==> src/rtl/div_ctrl_pkg.sv <==
// Shared types and default sizing for the divided-clock tick controller.
// No logic; constants and the controller state encoding only.
// No flow control of its own.
package div_ctrl_pkg;

  typedef enum logic [1:0] {
    IDLE     = 2'd0,
    RUN      = 2'd1,
    STOPPING = 2'd2
  } state_t;

  localparam int          DEF_CNT_W     = 25;
  localparam int unsigned DEF_DIV_RESET = 25000000;
  localparam int          DEF_TCNT_W    = 16;

endpackage

==> src/rtl/div_tick_counter.sv <==
// Divide counter with clear/enable, divide-ratio register and terminal-count decode.
// tc is combinational from registered cnt/div_reg; loads take effect next cycle.
// No handshake; the parent decides when to clear, count and load.
module div_tick_counter
  import div_ctrl_pkg::*;
#(
  parameter int          CNT_W     = DEF_CNT_W,
  parameter int unsigned DIV_RESET = DEF_DIV_RESET
) (
  input  logic             clk,
  input  logic             rst,
  input  logic             clr,
  input  logic             en,
  input  logic             load,
  input  logic [CNT_W-1:0] load_div,
  output logic [CNT_W-1:0] cnt,
  output logic [CNT_W-1:0] div_reg,
  output logic             tc
);

  // div_reg is never 0, so div_reg-1 cannot wrap.
  assign tc = (cnt == div_reg - CNT_W'(1));

  // Count 0..div_reg-1 while enabled; held at zero when cleared.
  always_ff @(posedge clk) begin
    if (rst) begin
      cnt <= '0;
    end else if (clr || (en && tc)) begin
      cnt <= '0;
    end else if (en) begin
      cnt <= cnt + CNT_W'(1);
    end
  end

  // Divide ratio register, reloaded only when the controller allows it.
  always_ff @(posedge clk) begin
    if (rst) begin
      div_reg <= CNT_W'(DIV_RESET);
    end else if (load) begin
      div_reg <= load_div;
    end
  end

endmodule

==> src/rtl/div_tick_ctrl.sv <==
// Start/stop controller for a programmable tick (clock-enable) with glitch-free ratio changes.
// First tick D cycles after start is sampled; outputs are decoded from registers only.
// cfg_ready drops while a ratio change waits for the next tick boundary.
module div_tick_ctrl
  import div_ctrl_pkg::*;
#(
  parameter int          CNT_W     = DEF_CNT_W,
  parameter int unsigned DIV_RESET = DEF_DIV_RESET,
  parameter int          TCNT_W    = DEF_TCNT_W
) (
  input  logic              clk,
  input  logic              rst,
  input  logic              start,
  input  logic              stop,
  input  logic              cfg_valid,
  input  logic [CNT_W-1:0]  cfg_div,
  output logic              cfg_ready,
  output logic              cfg_err,
  output logic              tick,
  output logic              div_clk,
  output logic              running,
  output logic [TCNT_W-1:0] tick_cnt
);

  state_t            state, state_nxt;
  logic [CNT_W-1:0]  cnt;
  logic [CNT_W-1:0]  div_reg;
  logic [CNT_W-1:0]  pend_div;
  logic              pend_valid;
  logic              tc;
  logic              xfer;
  logic              cfg_zero;
  logic              end_run;
  logic              load;
  logic [CNT_W-1:0]  load_div;
  logic              clr;

  assign running   = (state != IDLE);
  assign tick      = running && tc;
  assign end_run   = tick && (state == STOPPING);
  assign cfg_ready = !rst && !pend_valid;
  assign xfer      = cfg_valid && cfg_ready;
  assign cfg_zero  = (cfg_div == '0);
  assign clr       = (state == IDLE) || (tick && pend_valid);

  div_tick_counter #(
    .CNT_W     (CNT_W),
    .DIV_RESET (DIV_RESET)
  ) u_cnt (
    .clk      (clk),
    .rst      (rst),
    .clr      (clr),
    .en       (running),
    .load     (load),
    .load_div (load_div),
    .cnt      (cnt),
    .div_reg  (div_reg),
    .tc       (tc)
  );

  // Ratio load select: a pending value lands on a tick; a fresh value lands
  // directly when idle, or on the final tick of a stop (otherwise it would be
  // parked in the pending slot with no tick left to release it).
  always_comb begin
    load     = 1'b0;
    load_div = pend_div;
    if (tick && pend_valid) begin
      load = 1'b1;
    end else if (xfer && !cfg_zero && ((state == IDLE) || end_run)) begin
      load     = 1'b1;
      load_div = cfg_div;
    end
  end

  // Next-state decode; stop has priority over start in RUN simply because start is not looked at there.
  always_comb begin
    state_nxt = state;
    case (state)
      IDLE:     if (start) state_nxt = RUN;
      RUN:      if (stop)  state_nxt = STOPPING;
      STOPPING: if (tc)    state_nxt = IDLE;
      default:  state_nxt = IDLE;
    endcase
  end

  // State register.
  always_ff @(posedge clk) begin
    if (rst) state <= IDLE;
    else     state <= state_nxt;
  end

  // Pending ratio holds a change accepted mid-run until the next tick boundary.
  always_ff @(posedge clk) begin
    if (rst) begin
      pend_valid <= 1'b0;
      pend_div   <= '0;
    end else if (tick && pend_valid) begin
      pend_valid <= 1'b0;
    end else if (xfer && !cfg_zero && (state != IDLE) && !end_run) begin
      pend_valid <= 1'b1;
      pend_div   <= cfg_div;
    end
  end

  // Divided clock toggles after each running tick and is parked low when the run ends.
  always_ff @(posedge clk) begin
    if (rst)          div_clk <= 1'b0;
    else if (end_run) div_clk <= 1'b0;
    else if (tick)    div_clk <= !div_clk;
  end

  // Tick counter restarts on start and free-wraps on every tick.
  always_ff @(posedge clk) begin
    if (rst)                         tick_cnt <= '0;
    else if (state == IDLE && start) tick_cnt <= '0;
    else if (tick)                   tick_cnt <= tick_cnt + TCNT_W'(1);
  end

  // Zero-ratio request is consumed and flagged for one cycle.
  always_ff @(posedge clk) begin
    if (rst) cfg_err <= 1'b0;
    else     cfg_err <= xfer && cfg_zero;
  end

endmodule

==> config.mk <==
export PLATFORM = asap7
export DESIGN_NAME = div_tick_ctrl
export DESIGN_NICKNAME = d
export VERILOG_FILES = /design/src/rtl/div_ctrl_pkg.sv /design/src/rtl/div_tick_counter.sv /design/src/rtl/div_tick_ctrl.sv
export SDC_FILE = /design/constraint.sdc
export NUM_CORES = 1
export LEC_CHECK = 0
export ABC_CLOCK_PERIOD_IN_PS = 610
export BUFFER_PORTS_ARGS = -buffer_cell BUFx4_ASAP7_75t_R
export CORE_MARGIN = 1.2
export CORE_UTILIZATION = 45
export CORNER = TC
export DETAILED_ROUTE_END_ITERATION = 16
export HOLD_SLACK_MARGIN = 15.0
export PLACE_DENSITY_LB_ADDON = 0.15
export SETUP_SLACK_MARGIN = 15.0
export SYNTH_ARGS = -nofsm -noshare
export SYNTH_HDL_FRONTEND = slang
export SYNTH_SLANG_ARGS = --single-unit
==> constraint.sdc <==
# times in ps, capacitances in fF
create_clock -name clk -period 610 [get_ports clk]
set_clock_uncertainty 20 [all_clocks]
set_input_delay 61 -clock clk [delete_from_list [all_inputs] [get_ports clk]]
set_output_delay 61 -clock clk [all_outputs]
set_load 10 [all_outputs]
==> results of run 1 <==
-- through the flow --
| stage | setup slack [ps] | total power [mW] | std cells | utilization | instance area [um^2] |
|---|---|---|---|---|---|
| global placement | 63.4 | 0.288 | 756 | 0.497 | 88.7 |
| global route | 15.0 | 0.420 | 820 | 0.530 | 94.6 |
| finish | 28.8 | 0.409 | 820 | 0.530 | 94.6 |
| floorplan | 100 | 0.276 | 631 | - | 82.6 |
| detailed placement | 51.6 | 0.289 | 756 | 0.497 | 88.7 |
| CTS | 18.4 | 0.408 | 808 | 0.524 | 93.6 |
-- synth_stat cells --
cell | count | area share
BUFx2_ASAP7_75t_R | 17 | 0.015
AOI221x1_ASAP7_75t_R | 6 | 0.015
OA21x2_ASAP7_75t_R | 19 | 0.023
NAND2x1_ASAP7_75t_R | 60 | 0.064
AND3x1_ASAP7_75t_R | 45 | 0.048
INVx1_ASAP7_75t_R | 62 | 0.033
AO32x1_ASAP7_75t_R | 1 | 0.0014
OR2x2_ASAP7_75t_R | 18 | 0.019
AO22x2_ASAP7_75t_R | 3 | 0.0053
AOI21x1_ASAP7_75t_R | 14 | 0.020
BUFx3_ASAP7_75t_R | 13 | 0.014
AND2x2_ASAP7_75t_R | 22 | 0.023
NAND3x1_ASAP7_75t_R | 4 | 0.0078
AO22x1_ASAP7_75t_R | 11 | 0.017
OA211x2_ASAP7_75t_R | 32 | 0.045
AND5x2_ASAP7_75t_R | 3 | 0.011
DFFHQNx1_ASAP7_75t_R | 96 | 0.34
OR3x1_ASAP7_75t_R | 24 | 0.025
AO21x1_ASAP7_75t_R | 22 | 0.023
AND4x1_ASAP7_75t_R | 11 | 0.014
NAND2x2_ASAP7_75t_R | 1 | 0.0018
XOR2x1_ASAP7_75t_R | 1 | 0.0021
AOI211x1_ASAP7_75t_R | 2 | 0.0042
OAI21x1_ASAP7_75t_R | 22 | 0.031
XOR2x2_ASAP7_75t_R | 19 | 0.037
NOR3x1_ASAP7_75t_R | 3 | 0.0058
AND3x2_ASAP7_75t_R | 2 | 0.0025
OR4x1_ASAP7_75t_R | 8 | 0.0099
AO221x1_ASAP7_75t_R | 4 | 0.0071
BUFx6f_ASAP7_75t_R | 4 | 0.0071
OAI22x1_ASAP7_75t_R | 1 | 0.0018
XNOR2x2_ASAP7_75t_R | 28 | 0.054
NOR2x2_ASAP7_75t_R | 1 | 0.0018
AND5x1_ASAP7_75t_R | 21 | 0.030
NOR2x1_ASAP7_75t_R | 14 | 0.015
AND3x4_ASAP7_75t_R | 1 | 0.0025
BUFx4f_ASAP7_75t_R | 1 | 0.0014
OR5x1_ASAP7_75t_R | 12 | 0.017
AO211x2_ASAP7_75t_R | 1 | 0.0028
OA222x2_ASAP7_75t_R | 1 | 0.0021
AOI22x1_ASAP7_75t_R | 1 | 0.0018
-- power by group --
part | leakage, nW | total (mW) | switching [mW] | internal (mW)
logic | 64.2 | 0.0863 | 0.0416 | 0.0446
clock network | 2.51 | 0.120 | 0.0671 | 0.0527
registers | 21.2 | 0.203 | 0.00806 | 0.195
-- path summary, 6_finish.rpt --
check	start	end	slack [ps]
setup reg to reg	u_cnt.div_reg[1]$_SDFFE_PP0P_	tick_cnt[15]$_SDFFE_PP0P_	51
hold reg to reg	u_cnt.div_reg[24]$_SDFFE_PP1P_	u_cnt.div_reg[24]$_SDFFE_PP1P_	36
hold / removal	cfg_div[15]	u_cnt.div_reg[15]$_SDFFE_PP0P_	17
setup / recovery	u_cnt.div_reg[0]$_SDFFE_PP0P_	tick	29
-- placed cells by master, fill, tap and decap left out, drive strengths merged --
cell type    n
OA222        1
AO221        4
OA211       32
AO211        1
AOI21       14
OAI22        1
AND5        24
OAI21       22
AO32         1
AND2        22
AO21        22
OR4          8
AND4        11
NOR2        15
OR2         18
XNOR2       28
NAND2       61
INV         65
AOI221       6
AOI22        1
DFFHQN      96
AO22        14
OR3         24
AOI211       2
NOR3         3
XOR2        20
CKINVDC      1
BUF        122
NAND3        4
OR5         12
OA21        19
AND3        48
-- cells by family (layout without fill, tap and decap cells) --
group / count (synthesis) / after routing / share of synthesized area
xor gates and xnor gates: 48 / 48 / 0.0933
DFF: 96 / 96 / 0.339
AOI/OAI and AO/OA: 140 / 140 / 0.201
buffers and inverters: 97 / 188 / 0.0700
and+or+nand+nor: 250 / 250 / 0.296
-- worst reg2reg max path: stages (launching register included) --
cell and delay [ps]:
DFFHQNx1_ASAP7_75t_R 72, BUFx3_ASAP7_75t_R 27, AND4x1_ASAP7_75t_R 59, AND3x1_ASAP7_75t_R 40, XOR2x2_ASAP7_75t_R 32, OR5x1_ASAP7_75t_R 49, OR4x1_ASAP7_75t_R 39, OR5x1_ASAP7_75t_R 58
OR5x1_ASAP7_75t_R 88, OR5x1_ASAP7_75t_R 58, AND3x1_ASAP7_75t_R 19
-- routing by layer --
metal / share of wire / global-route usage / wire length (um)
M4: 0.059 / 0.0193 / 100
M6: 0 / 0 / 0
M3: 0.49 / 0.167 / 830
M7: 0 / 0 / 0
M2: 0.43 / 0.193 / 737
M5: 0.023 / 0.0196 / 40
-- timing repair --
| action | 4_1_cts | 5_1_grt |
|---|---|---|
| endpoints found under the hold margin | 53 | 5 |
| endpoints found under the setup margin | 1 | 1 |
| pin swaps | 1 | 1 |
| hold buffers | 32 | 5 |
| cloned | 0 | 0 |
| resized for setup | 1 | 0 |
| setup buffers | 4 | 7 |
-- final cells by class --
type	instances	area share
well taps	98	0.0302
repair buffers	110	0.106
clock inverters	4	0.00617
multi-input cells	438	0.516
clock buffers	12	0.0168
inverters	62	0.0287
flip-flops and latches	96	0.296
==> flow_summary.ini, run 1 <==
[worst_hold_path]
min_delay_path_depth = 3
class_of_the_most_critical_hold_timing_path = input pin to register

[yosys]
synth.avg_cell_area_um2 = 0.131
synth.ff_latch_count = 96
synth.cell_area_um2 = 82.6
netlist_instances = 631
synth.lib_cells_used.distinct = 41
synthesis.yosys.warnings = 1
synth_fp_nets = 661
synth_seq_area_share = 0.339

[placed_design]
place_congestion = 0.581
placement.io_buffers = 50
place.detailed.hpwl_um = 1280

[setup_path]
wp_data_arrival_ps = 500
critPathCaptureType = primary output
critPathMostFrequentCell = AND5x1_ASAP7_75t_R
critPathBufInv = 2
data_required_time_at_the_worst_endpoint_ps = 529
worstSetupStartpointType = register
worst-setup-path-type = register to primary output
crit_slowest_cell = DFFHQNx2_ASAP7_75t_R
timing.reg2reg.worst_path_depth = 10
worstPathMaxFanout = 9
path_cells = AND5x2 > BUFx3 > AND4x1 > XNOR2x2 > AND5x1 > AND5x1 > AND5x1 > AND2x2 > BUFx4
cp_top_family = simple AND/OR/NAND/NOR gates
critPathMaxStageDelay_ps = 70
critical_path_cell_count = 9

[final_layout]
num-nets-final = 747
antennaDiodeCount = 0
area.sequential_um2 = 28.0
post_route_cells_drive_above_1_share = 0.385
num-fill-cells = 926
multi_input_area_um2 = 48.9
layout_stage_area_growth_over_the_synthesis_result_pct = 14.5

[sta]
drv_slew = 0
rsz0062_at_grt = no
setup_violating_endpoint_count_in_the_final_report = 0
post-route-min-period_ps = 581
setup_tns_ps = 0
final_min_period_over_clock_period = 0.953
tightest_slew_ps = 103
holdWs_ps = 17.5
timing.fmax_mhz = 1720
hold_viol = 0
max-slew-margin-rel = 0.678

[flow_run]
max-cap-violations = 0

[clock_tree]
cts-root-to-sink-buffers = 2
cts.root.buffer_cell = BUFx4_ASAP7_75t_R
cts_max_level = 3
cts_buf_count = 9
clk_pin_slew_ps = 32
clkLatencyLatePin_ps = 68
tritoncts_num_sinks = 96
cts_tree = built

[detailed_routing]
route.detailed.wl_per_inst_um = 2.08
drt-total-wl_um = 1710
detailroute.via_count = 6095
postRouteAntennaNets = 0
detailedRoute.firstIterationViolations = 155
drc = 0
detailedRoute.firstPassIterationCount = 4
ratio_of_routed_vias_to_standard_cells = 7.43

[power]
vdd_drop_max_mv = 1.40
pwr_density_cell_nw_per_um2 = 4330
power_leakage_nw = 87.9

[die]
design.portCount = 51
die_w_um = 16.0
die_area_um2 = 254
die_height_um = 16.0
core-area_um2 = 179
start_util = 0.463
placementRows = 49

[grt]
grt.total_usage = 0.0825
grt_start_max_net_pins = 30
wire_length_of_the_first_global_routing_pass_um = 2680
grt_pass1_vias = 5539
globalRoute.totalOverflow = 0

[run_status]
status = complete, no violations
(Power assumes the default switching activity.)
==> run 2: changes to the inputs <==
==> constraint.sdc (replaced) <==
# times in ps, capacitances in fF
create_clock -name clk -period 610 [get_ports clk]
set_clock_uncertainty 20 [all_clocks]
set_input_delay 183 -clock clk [delete_from_list [all_inputs] [get_ports clk]]
set_output_delay 183 -clock clk [all_outputs]
set_load 10 [all_outputs]
==> run 2 against run 1 <==
Effect of this change:
- the run now ends with setup timing unresolved
- cell area rose by 0.48%
- sequential power barely moved
- die area did not move
- critical endpoint unchanged
- largest cell class unchanged
==> flow_summary.ini, run 2 (synthesis results as in run 1) <==
[setup_path]
critPathCaptureType = primary output
worst_setup_path_endpoint = tick
cp_top_family = simple AND/OR/NAND/NOR gates
data_required_time_at_the_worst_endpoint_ps = 407
critical_path_cell_count = 8
critPathBufInv = 1
timing.reg2reg.worst_path_depth = 10
worstSetupStartpointType = register
critPathMostFrequentCell = AND5x2_ASAP7_75t_R
worst-setup-path-type = register to primary output
critPathMaxStageDelay_ps = 61
wp_data_arrival_ps = 427
worstPathMaxFanout = 7
path_cells = AND5x2 > AND5x2 > XOR2x1 > AND5x1 > AND5x1 > AND5x2 > AND2x4 > BUFx12f
r2r_setup_slack_ps = 74
setup.worst_path.start = u_cnt.div_reg[3]$_SDFFE_PP0P_
r2r-start = u_cnt.div_reg[3]$_SDFFE_PP0P_
r2r_end = tick_cnt[15]$_SDFFE_PP0P_
crit_slowest_cell = DFFHQNx1_ASAP7_75t_R

[flow_run]
max-cap-violations = 0

[clock_tree]
cts_tree = built
tritoncts_num_sinks = 96
cts_max_level = 3
cts-root-to-sink-buffers = 2
clkLatencyLatePin_ps = 69
clk_pin_slew_ps = 33
cts.root.buffer_cell = BUFx4_ASAP7_75t_R
cts_buf_count = 9

[detailed_routing]
drt-total-wl_um = 1730
ratio_of_routed_vias_to_standard_cells = 7.47
drc = 0
route.detailed.wl_per_inst_um = 2.15
detailroute.via_count = 5995
detailedRoute.firstPassIterationCount = 4
postRouteAntennaNets = 0
m4_wire_len_um = 129
routed_m2_length_um = 725
m3_length_um = 827
detailedRoute.firstIterationViolations = 135

[grt]
grt_pass1_vias = 5545
grt_start_max_net_pins = 30
grt.total_usage = 0.0832
wire_length_of_the_first_global_routing_pass_um = 2700
globalRoute.totalOverflow = 0

[placed_design]
placement.io_buffers = 50
dp.cells = 777
place_congestion = 0.570
pre_cts_ws_ps = 20.3
place.detailed.hpwl_um = 1310

[power]
vdd_drop_max_mv = 1.37
clock_share_of_power = 0.309
pwr_density_cell_nw_per_um2 = 4440
p_int_mw = 0.298
power_leakage_nw = 89.9
switching_power_mw = 0.124
seqPwrFrac = 0.475
comb_pwr_share = 0.216
swShare = 0.295

[run_status]
status = finished, violations left
failed_checks = setup timing

[final_layout]
multi_input_area_um2 = 49.7
num-nets-final = 730
post_route_cells_drive_above_1_share = 0.379
final_cell_mix = DFFHQNx1_ASAP7_75t_R (96), INVx1_ASAP7_75t_R (62), NAND2x1_ASAP7_75t_R (60), BUFx4_ASAP7_75t_R (58), AND3x1_ASAP7_75t_R (45)
final_core_util = 0.532
layout_stage_area_growth_over_the_synthesis_result_pct = 15.0
mostFrequentLayoutCell = DFFHQNx1_ASAP7_75t_R
area.sequential_um2 = 28.0
finish.cell_count_without_fillers = 803
antennaDiodeCount = 0
num-fill-cells = 949

[die]
core-area_um2 = 179
die_area_um2 = 254
placementRows = 49
die_w_um = 16.0
start_util = 0.463
design.portCount = 51
die_height_um = 16.0

[sta]
max-slew-margin-rel = 0.567
hold_viol = 0
timing.fmax_mhz = 1590
tightest_slew_ps = 138
rsz0062_at_grt = yes
setup_tns_ps = -19.6
post-route-min-period_ps = 630
setup_violating_endpoint_count_in_the_final_report = 1
drv_slew = 0
final_min_period_over_clock_period = 1.03
final.setup.worst_slack_ps = -19.6

[worst_hold_path]
class_of_the_most_critical_hold_timing_path = register to register
==> run 2: cell count changes in the layout (fill, tap and decap cells not counted), moves of 2 or more <==
cell	change
AND4x1_ASAP7_75t_R	-2
AND5x1_ASAP7_75t_R	-4
INVx3_ASAP7_75t_R	-2
AND5x2_ASAP7_75t_R	+4
AND4x2_ASAP7_75t_R	+2
BUFx2_ASAP7_75t_R	-37
BUFx3_ASAP7_75t_R	+19
==> run 2: through the flow <==
| step | area [um^2] | power, mW | hold WS, ps |
|---|---|---|---|
| after floorplan | 82.6 | 0.276 | 33.4 |
| after global placement | 90.5 | 0.293 | 35.3 |
| after detailed placement | 90.5 | 0.293 | 35.5 |
| after CTS | 94.9 | 0.422 | 34.8 |
| after global routing | 95.0 | 0.432 | 36.9 |
| final | 95.0 | 0.422 | 34.1 |
==> run 2: final cells by class <==
type,instances,area share
Multi-Input combinational cell,438,0.522
Sequential cell,96,0.295
Timing Repair Buffer,93,0.0971
Tap cell,98,0.0301
Inverter,62,0.0285
Clock buffer,11,0.0164
Clock inverter,5,0.0109
==> run 2: metal layers <==
layer	global-route usage	share of wire
M2	0.195	0.42
M7	0	0
M3	0.164	0.48
M5	0.0236	0.025
M4	0.0222	0.075
M6	0	0
==> run 2: worst min-delay path by stage <==
stage,slack (ps),cells after the start,start,end
3_5_place_dp,36,1,u_cnt.div_reg[24]$_SDFFE_PP1P_,u_cnt.div_reg[24]$_SDFFE_PP1P_
6_report,34,1,u_cnt.div_reg[24]$_SDFFE_PP1P_,u_cnt.div_reg[24]$_SDFFE_PP1P_
3_3_place_gp,35,1,u_cnt.div_reg[24]$_SDFFE_PP1P_,u_cnt.div_reg[24]$_SDFFE_PP1P_
5_1_grt,37,1,u_cnt.div_reg[24]$_SDFFE_PP1P_,u_cnt.div_reg[24]$_SDFFE_PP1P_
2_1_floorplan,33,1,u_cnt.div_reg[24]$_SDFFE_PP1P_,u_cnt.div_reg[24]$_SDFFE_PP1P_
4_1_cts,35,1,u_cnt.div_reg[24]$_SDFFE_PP1P_,u_cnt.div_reg[24]$_SDFFE_PP1P_
==> run 2: worst register-to-register path, stage by stage, from the launching register on <==
cell and delay [ps]:
DFFHQNx1_ASAP7_75t_R 61, AND5x2_ASAP7_75t_R 57, AND5x2_ASAP7_75t_R 44, BUFx3_ASAP7_75t_R 20, XNOR2x2_ASAP7_75t_R 33, OR5x1_ASAP7_75t_R 38
OR4x1_ASAP7_75t_R 38, OR5x1_ASAP7_75t_R 60, OR5x1_ASAP7_75t_R 88, OR5x1_ASAP7_75t_R 58, AND3x1_ASAP7_75t_R 19
==> run 2: what timing repair did <==
action / CTS / global route
pin swaps: 11 / 3
setup endpoints to repair: 1 / 1
cloned: 0 / 0
setup buffers: 9 / 1
hold buffers: 0 / 0
gates resized for setup: 14 / 1
==> run 2: power by group through the flow <==
| stage | Sequential [mW] | Combinational, mW | Clock [mW] |
|---|---|---|---|
| after floorplan | 0.210 | 0.0662 | 0 |
| after global placement | 0.209 | 0.0840 | 0 |
| after detailed placement | 0.209 | 0.0843 | 0 |
| after CTS | 0.201 | 0.0896 | 0.132 |
| after global routing | 0.201 | 0.0946 | 0.137 |
| final | 0.201 | 0.0912 | 0.130 |
==> run 3: changes to the inputs <==
--- a/config.mk
+++ b/config.mk
@@ -7,9 +7,9 @@
 export LEC_CHECK = 0
 export ABC_CLOCK_PERIOD_IN_PS = 610
 export BUFFER_PORTS_ARGS = -buffer_cell BUFx4_ASAP7_75t_R
-export CORE_MARGIN = 1.2
 export CORE_UTILIZATION = 45
 export CORNER = TC
+export CTS_BUF_LIST = BUFx8_ASAP7_75t_R
 export DETAILED_ROUTE_END_ITERATION = 16
 export HOLD_SLACK_MARGIN = 15.0
 export PLACE_DENSITY_LB_ADDON = 0.15
==> run 3 against run 2 <==
Effect of this change:
- the flow now finishes without violations
- worst hold slack better by 3.1 ps
- cell count up 1.2%
- sequential cell count stayed put
- core utilization grew 0.50 points
- total power fell by 0.41%
- cell area rose by 0.94%
- largest power group unchanged
- highest routed layer unchanged
==> flow_summary.ini, run 3 (synthesis results as in run 1) <==
[sta]
rsz0062_at_grt = yes
setup_violating_endpoint_count_in_the_final_report = 0
tightest_slew_ps = 142
hold_viol = 0
final_min_period_over_clock_period = 0.998
max-slew-margin-rel = 0.556
setup_tns_ps = 0
timing.fmax_mhz = 1640
post-route-min-period_ps = 609
holdWs_ps = 37.2
drv_slew = 0
final.setup.worst_slack_ps = 1.40

[run_status]
status = complete, no violations

[setup_path]
critPathBufInv = 2
critical_path_cell_count = 9
worstSetupStartpointType = register
r2r_end = tick_cnt[15]$_SDFFE_PP0P_
cp_top_family = simple AND/OR/NAND/NOR gates
wp_data_arrival_ps = 406
critPathMostFrequentCell = AND5x2_ASAP7_75t_R
critPathCaptureType = primary output
crit_slowest_cell = DFFHQNx1_ASAP7_75t_R
critPathMaxStageDelay_ps = 57
data_required_time_at_the_worst_endpoint_ps = 407
worstPathMaxFanout = 5
path_cells = AND4x2 > BUFx6f > AND5x2 > XNOR2x2 > AND3x4 > AO21x1 > AND5x2 > AND2x4 > BUFx12f
timing.reg2reg.worst_path_depth = 11
r2r_setup_slack_ps = 73
worst-setup-path-type = register to primary output
r2r-start = u_cnt.div_reg[0]$_SDFFE_PP0P_

[clock_tree]
clk_pin_slew_ps = 19
cts.root.buffer_cell = BUFx8_ASAP7_75t_R
cts_buf_count = 9
tritoncts_num_sinks = 96
clkLatencyLatePin_ps = 58
cts-root-to-sink-buffers = 2
ctsHoldBuffers = 0
cts_max_level = 3
cts_tree = built

[worst_hold_path]
class_of_the_most_critical_hold_timing_path = register to register
worst_hold_startpoint = u_cnt.div_reg[24]$_SDFFE_PP1P_
holdPathEnd = u_cnt.div_reg[24]$_SDFFE_PP1P_
min_delay_path_depth = 1

[final_layout]
finish.instance_area_um2 = 95.9
num-nets-final = 740
finish.cell_count_without_fillers = 813
mostFrequentLayoutCell = DFFHQNx1_ASAP7_75t_R
post_route_cells_drive_above_1_share = 0.392
layout_stage_area_growth_over_the_synthesis_result_pct = 16.1
antennaDiodeCount = 0
final_core_util = 0.537
final_cell_mix = DFFHQNx1_ASAP7_75t_R (96), INVx1_ASAP7_75t_R (63), NAND2x1_ASAP7_75t_R (59), BUFx4_ASAP7_75t_R (49), BUFx3_ASAP7_75t_R (48)
num-fill-cells = 928

[detailed_routing]
detailroute.via_count = 6067
drc = 0
top_signal_layer_used = M5
detailedRoute.firstIterationViolations = 135
detailedRoute.firstPassIterationCount = 4
drt-total-wl_um = 1730
postRouteAntennaNets = 0
ratio_of_routed_vias_to_standard_cells = 7.46
route.detailed.wl_per_inst_um = 2.12
m3_length_um = 842
routed_m2_length_um = 732
m4_wire_len_um = 109

[power]
pwr_density_cell_nw_per_um2 = 4380
vdd_drop_max_mv = 1.58
report.power.total_mw = 0.420
power_leakage_nw = 92.2

[grt]
wire_length_of_the_first_global_routing_pass_um = 2750
grt.total_usage = 0.0867
globalRoute.totalOverflow = 0
grt_pass1_vias = 5655
grt_start_max_net_pins = 30

[placed_design]
pre_cts_ws_ps = 20.0
dp.cells = 778
placement.io_buffers = 50
place_congestion = 0.569
place.detailed.hpwl_um = 1300
place_area_um2 = 90.6

[die]
die_height_um = 15.6
placementRows = 49
core-area_um2 = 179
die_area_um2 = 242
design.portCount = 51
die_w_um = 15.6
start_util = 0.463

[flow_run]
max-cap-violations = 0
-- run 3: cell type report --
class | instances | area, um^2 | share of cell area
multi-input cells | 438 | 50.0 | 0.521
clock buffers | 9 | 1.57 | 0.0164
inverters | 62 | 2.71 | 0.0283
flip-flops and latches | 96 | 28.0 | 0.292
clock inverters | 7 | 0.583 | 0.00608
well taps | 98 | 2.86 | 0.0298
repair buffers | 103 | 10.2 | 0.106
-- run 3: metal layers --
layer,GRT usage,vias to the layer above
M5,0.0212,0
M4,0.0246,46
M2,0.206,3357
M7,0,-
M1,-,2397
M6,0,0
M3,0.170,267
-- run 3: worst register-to-register path: cells and delay by family (launching register included) --
family / cells / stage delay (ps)
AND/OR/NAND/NOR: 8 / 367
flip-flops: 1 / 58
AO/OA/AOI/OAI: 1 / 42
buffers and inverters: 2 / 46
-- run 3: how the worst max path moves through the flow --
stage | startpoint | slack (ps) | to
3_5_place_dp | cfg_div[24] | 20 | u_cnt.div_reg[19]$_SDFFE_PP1P_
3_3_place_gp | cfg_div[24] | 23 | u_cnt.div_reg[19]$_SDFFE_PP1P_
6_report | u_cnt.div_reg[8]$_SDFFE_PP0P_ | 1 | tick
4_1_cts | u_cnt.div_reg[0]$_SDFFE_PP0P_ | 3 | tick
5_1_grt | u_cnt.div_reg[4]$_SDFFE_PP0P_ | -6 | tick
2_1_floorplan | u_cnt.div_reg[8]$_SDFFE_PP0P_ | 25 | tick
-- run 3: repair_timing --
action / CTS / global route
setup buffers: 18 / 1
gates resized for setup: 18 / 2
endpoints found under the setup margin: 1 / 1
pin swaps: 15 / 3
-- run 3: report_power, final --
part | switching, mW | internal (mW) | total, mW | leakage [nW]
clock network | 0.0694 | 0.0557 | 0.125 | 2.81
logic | 0.0456 | 0.0478 | 0.0935 | 68.2
registers | 0.00559 | 0.196 | 0.202 | 21.1
total | 0.121 | 0.300 | 0.420 | 92.2
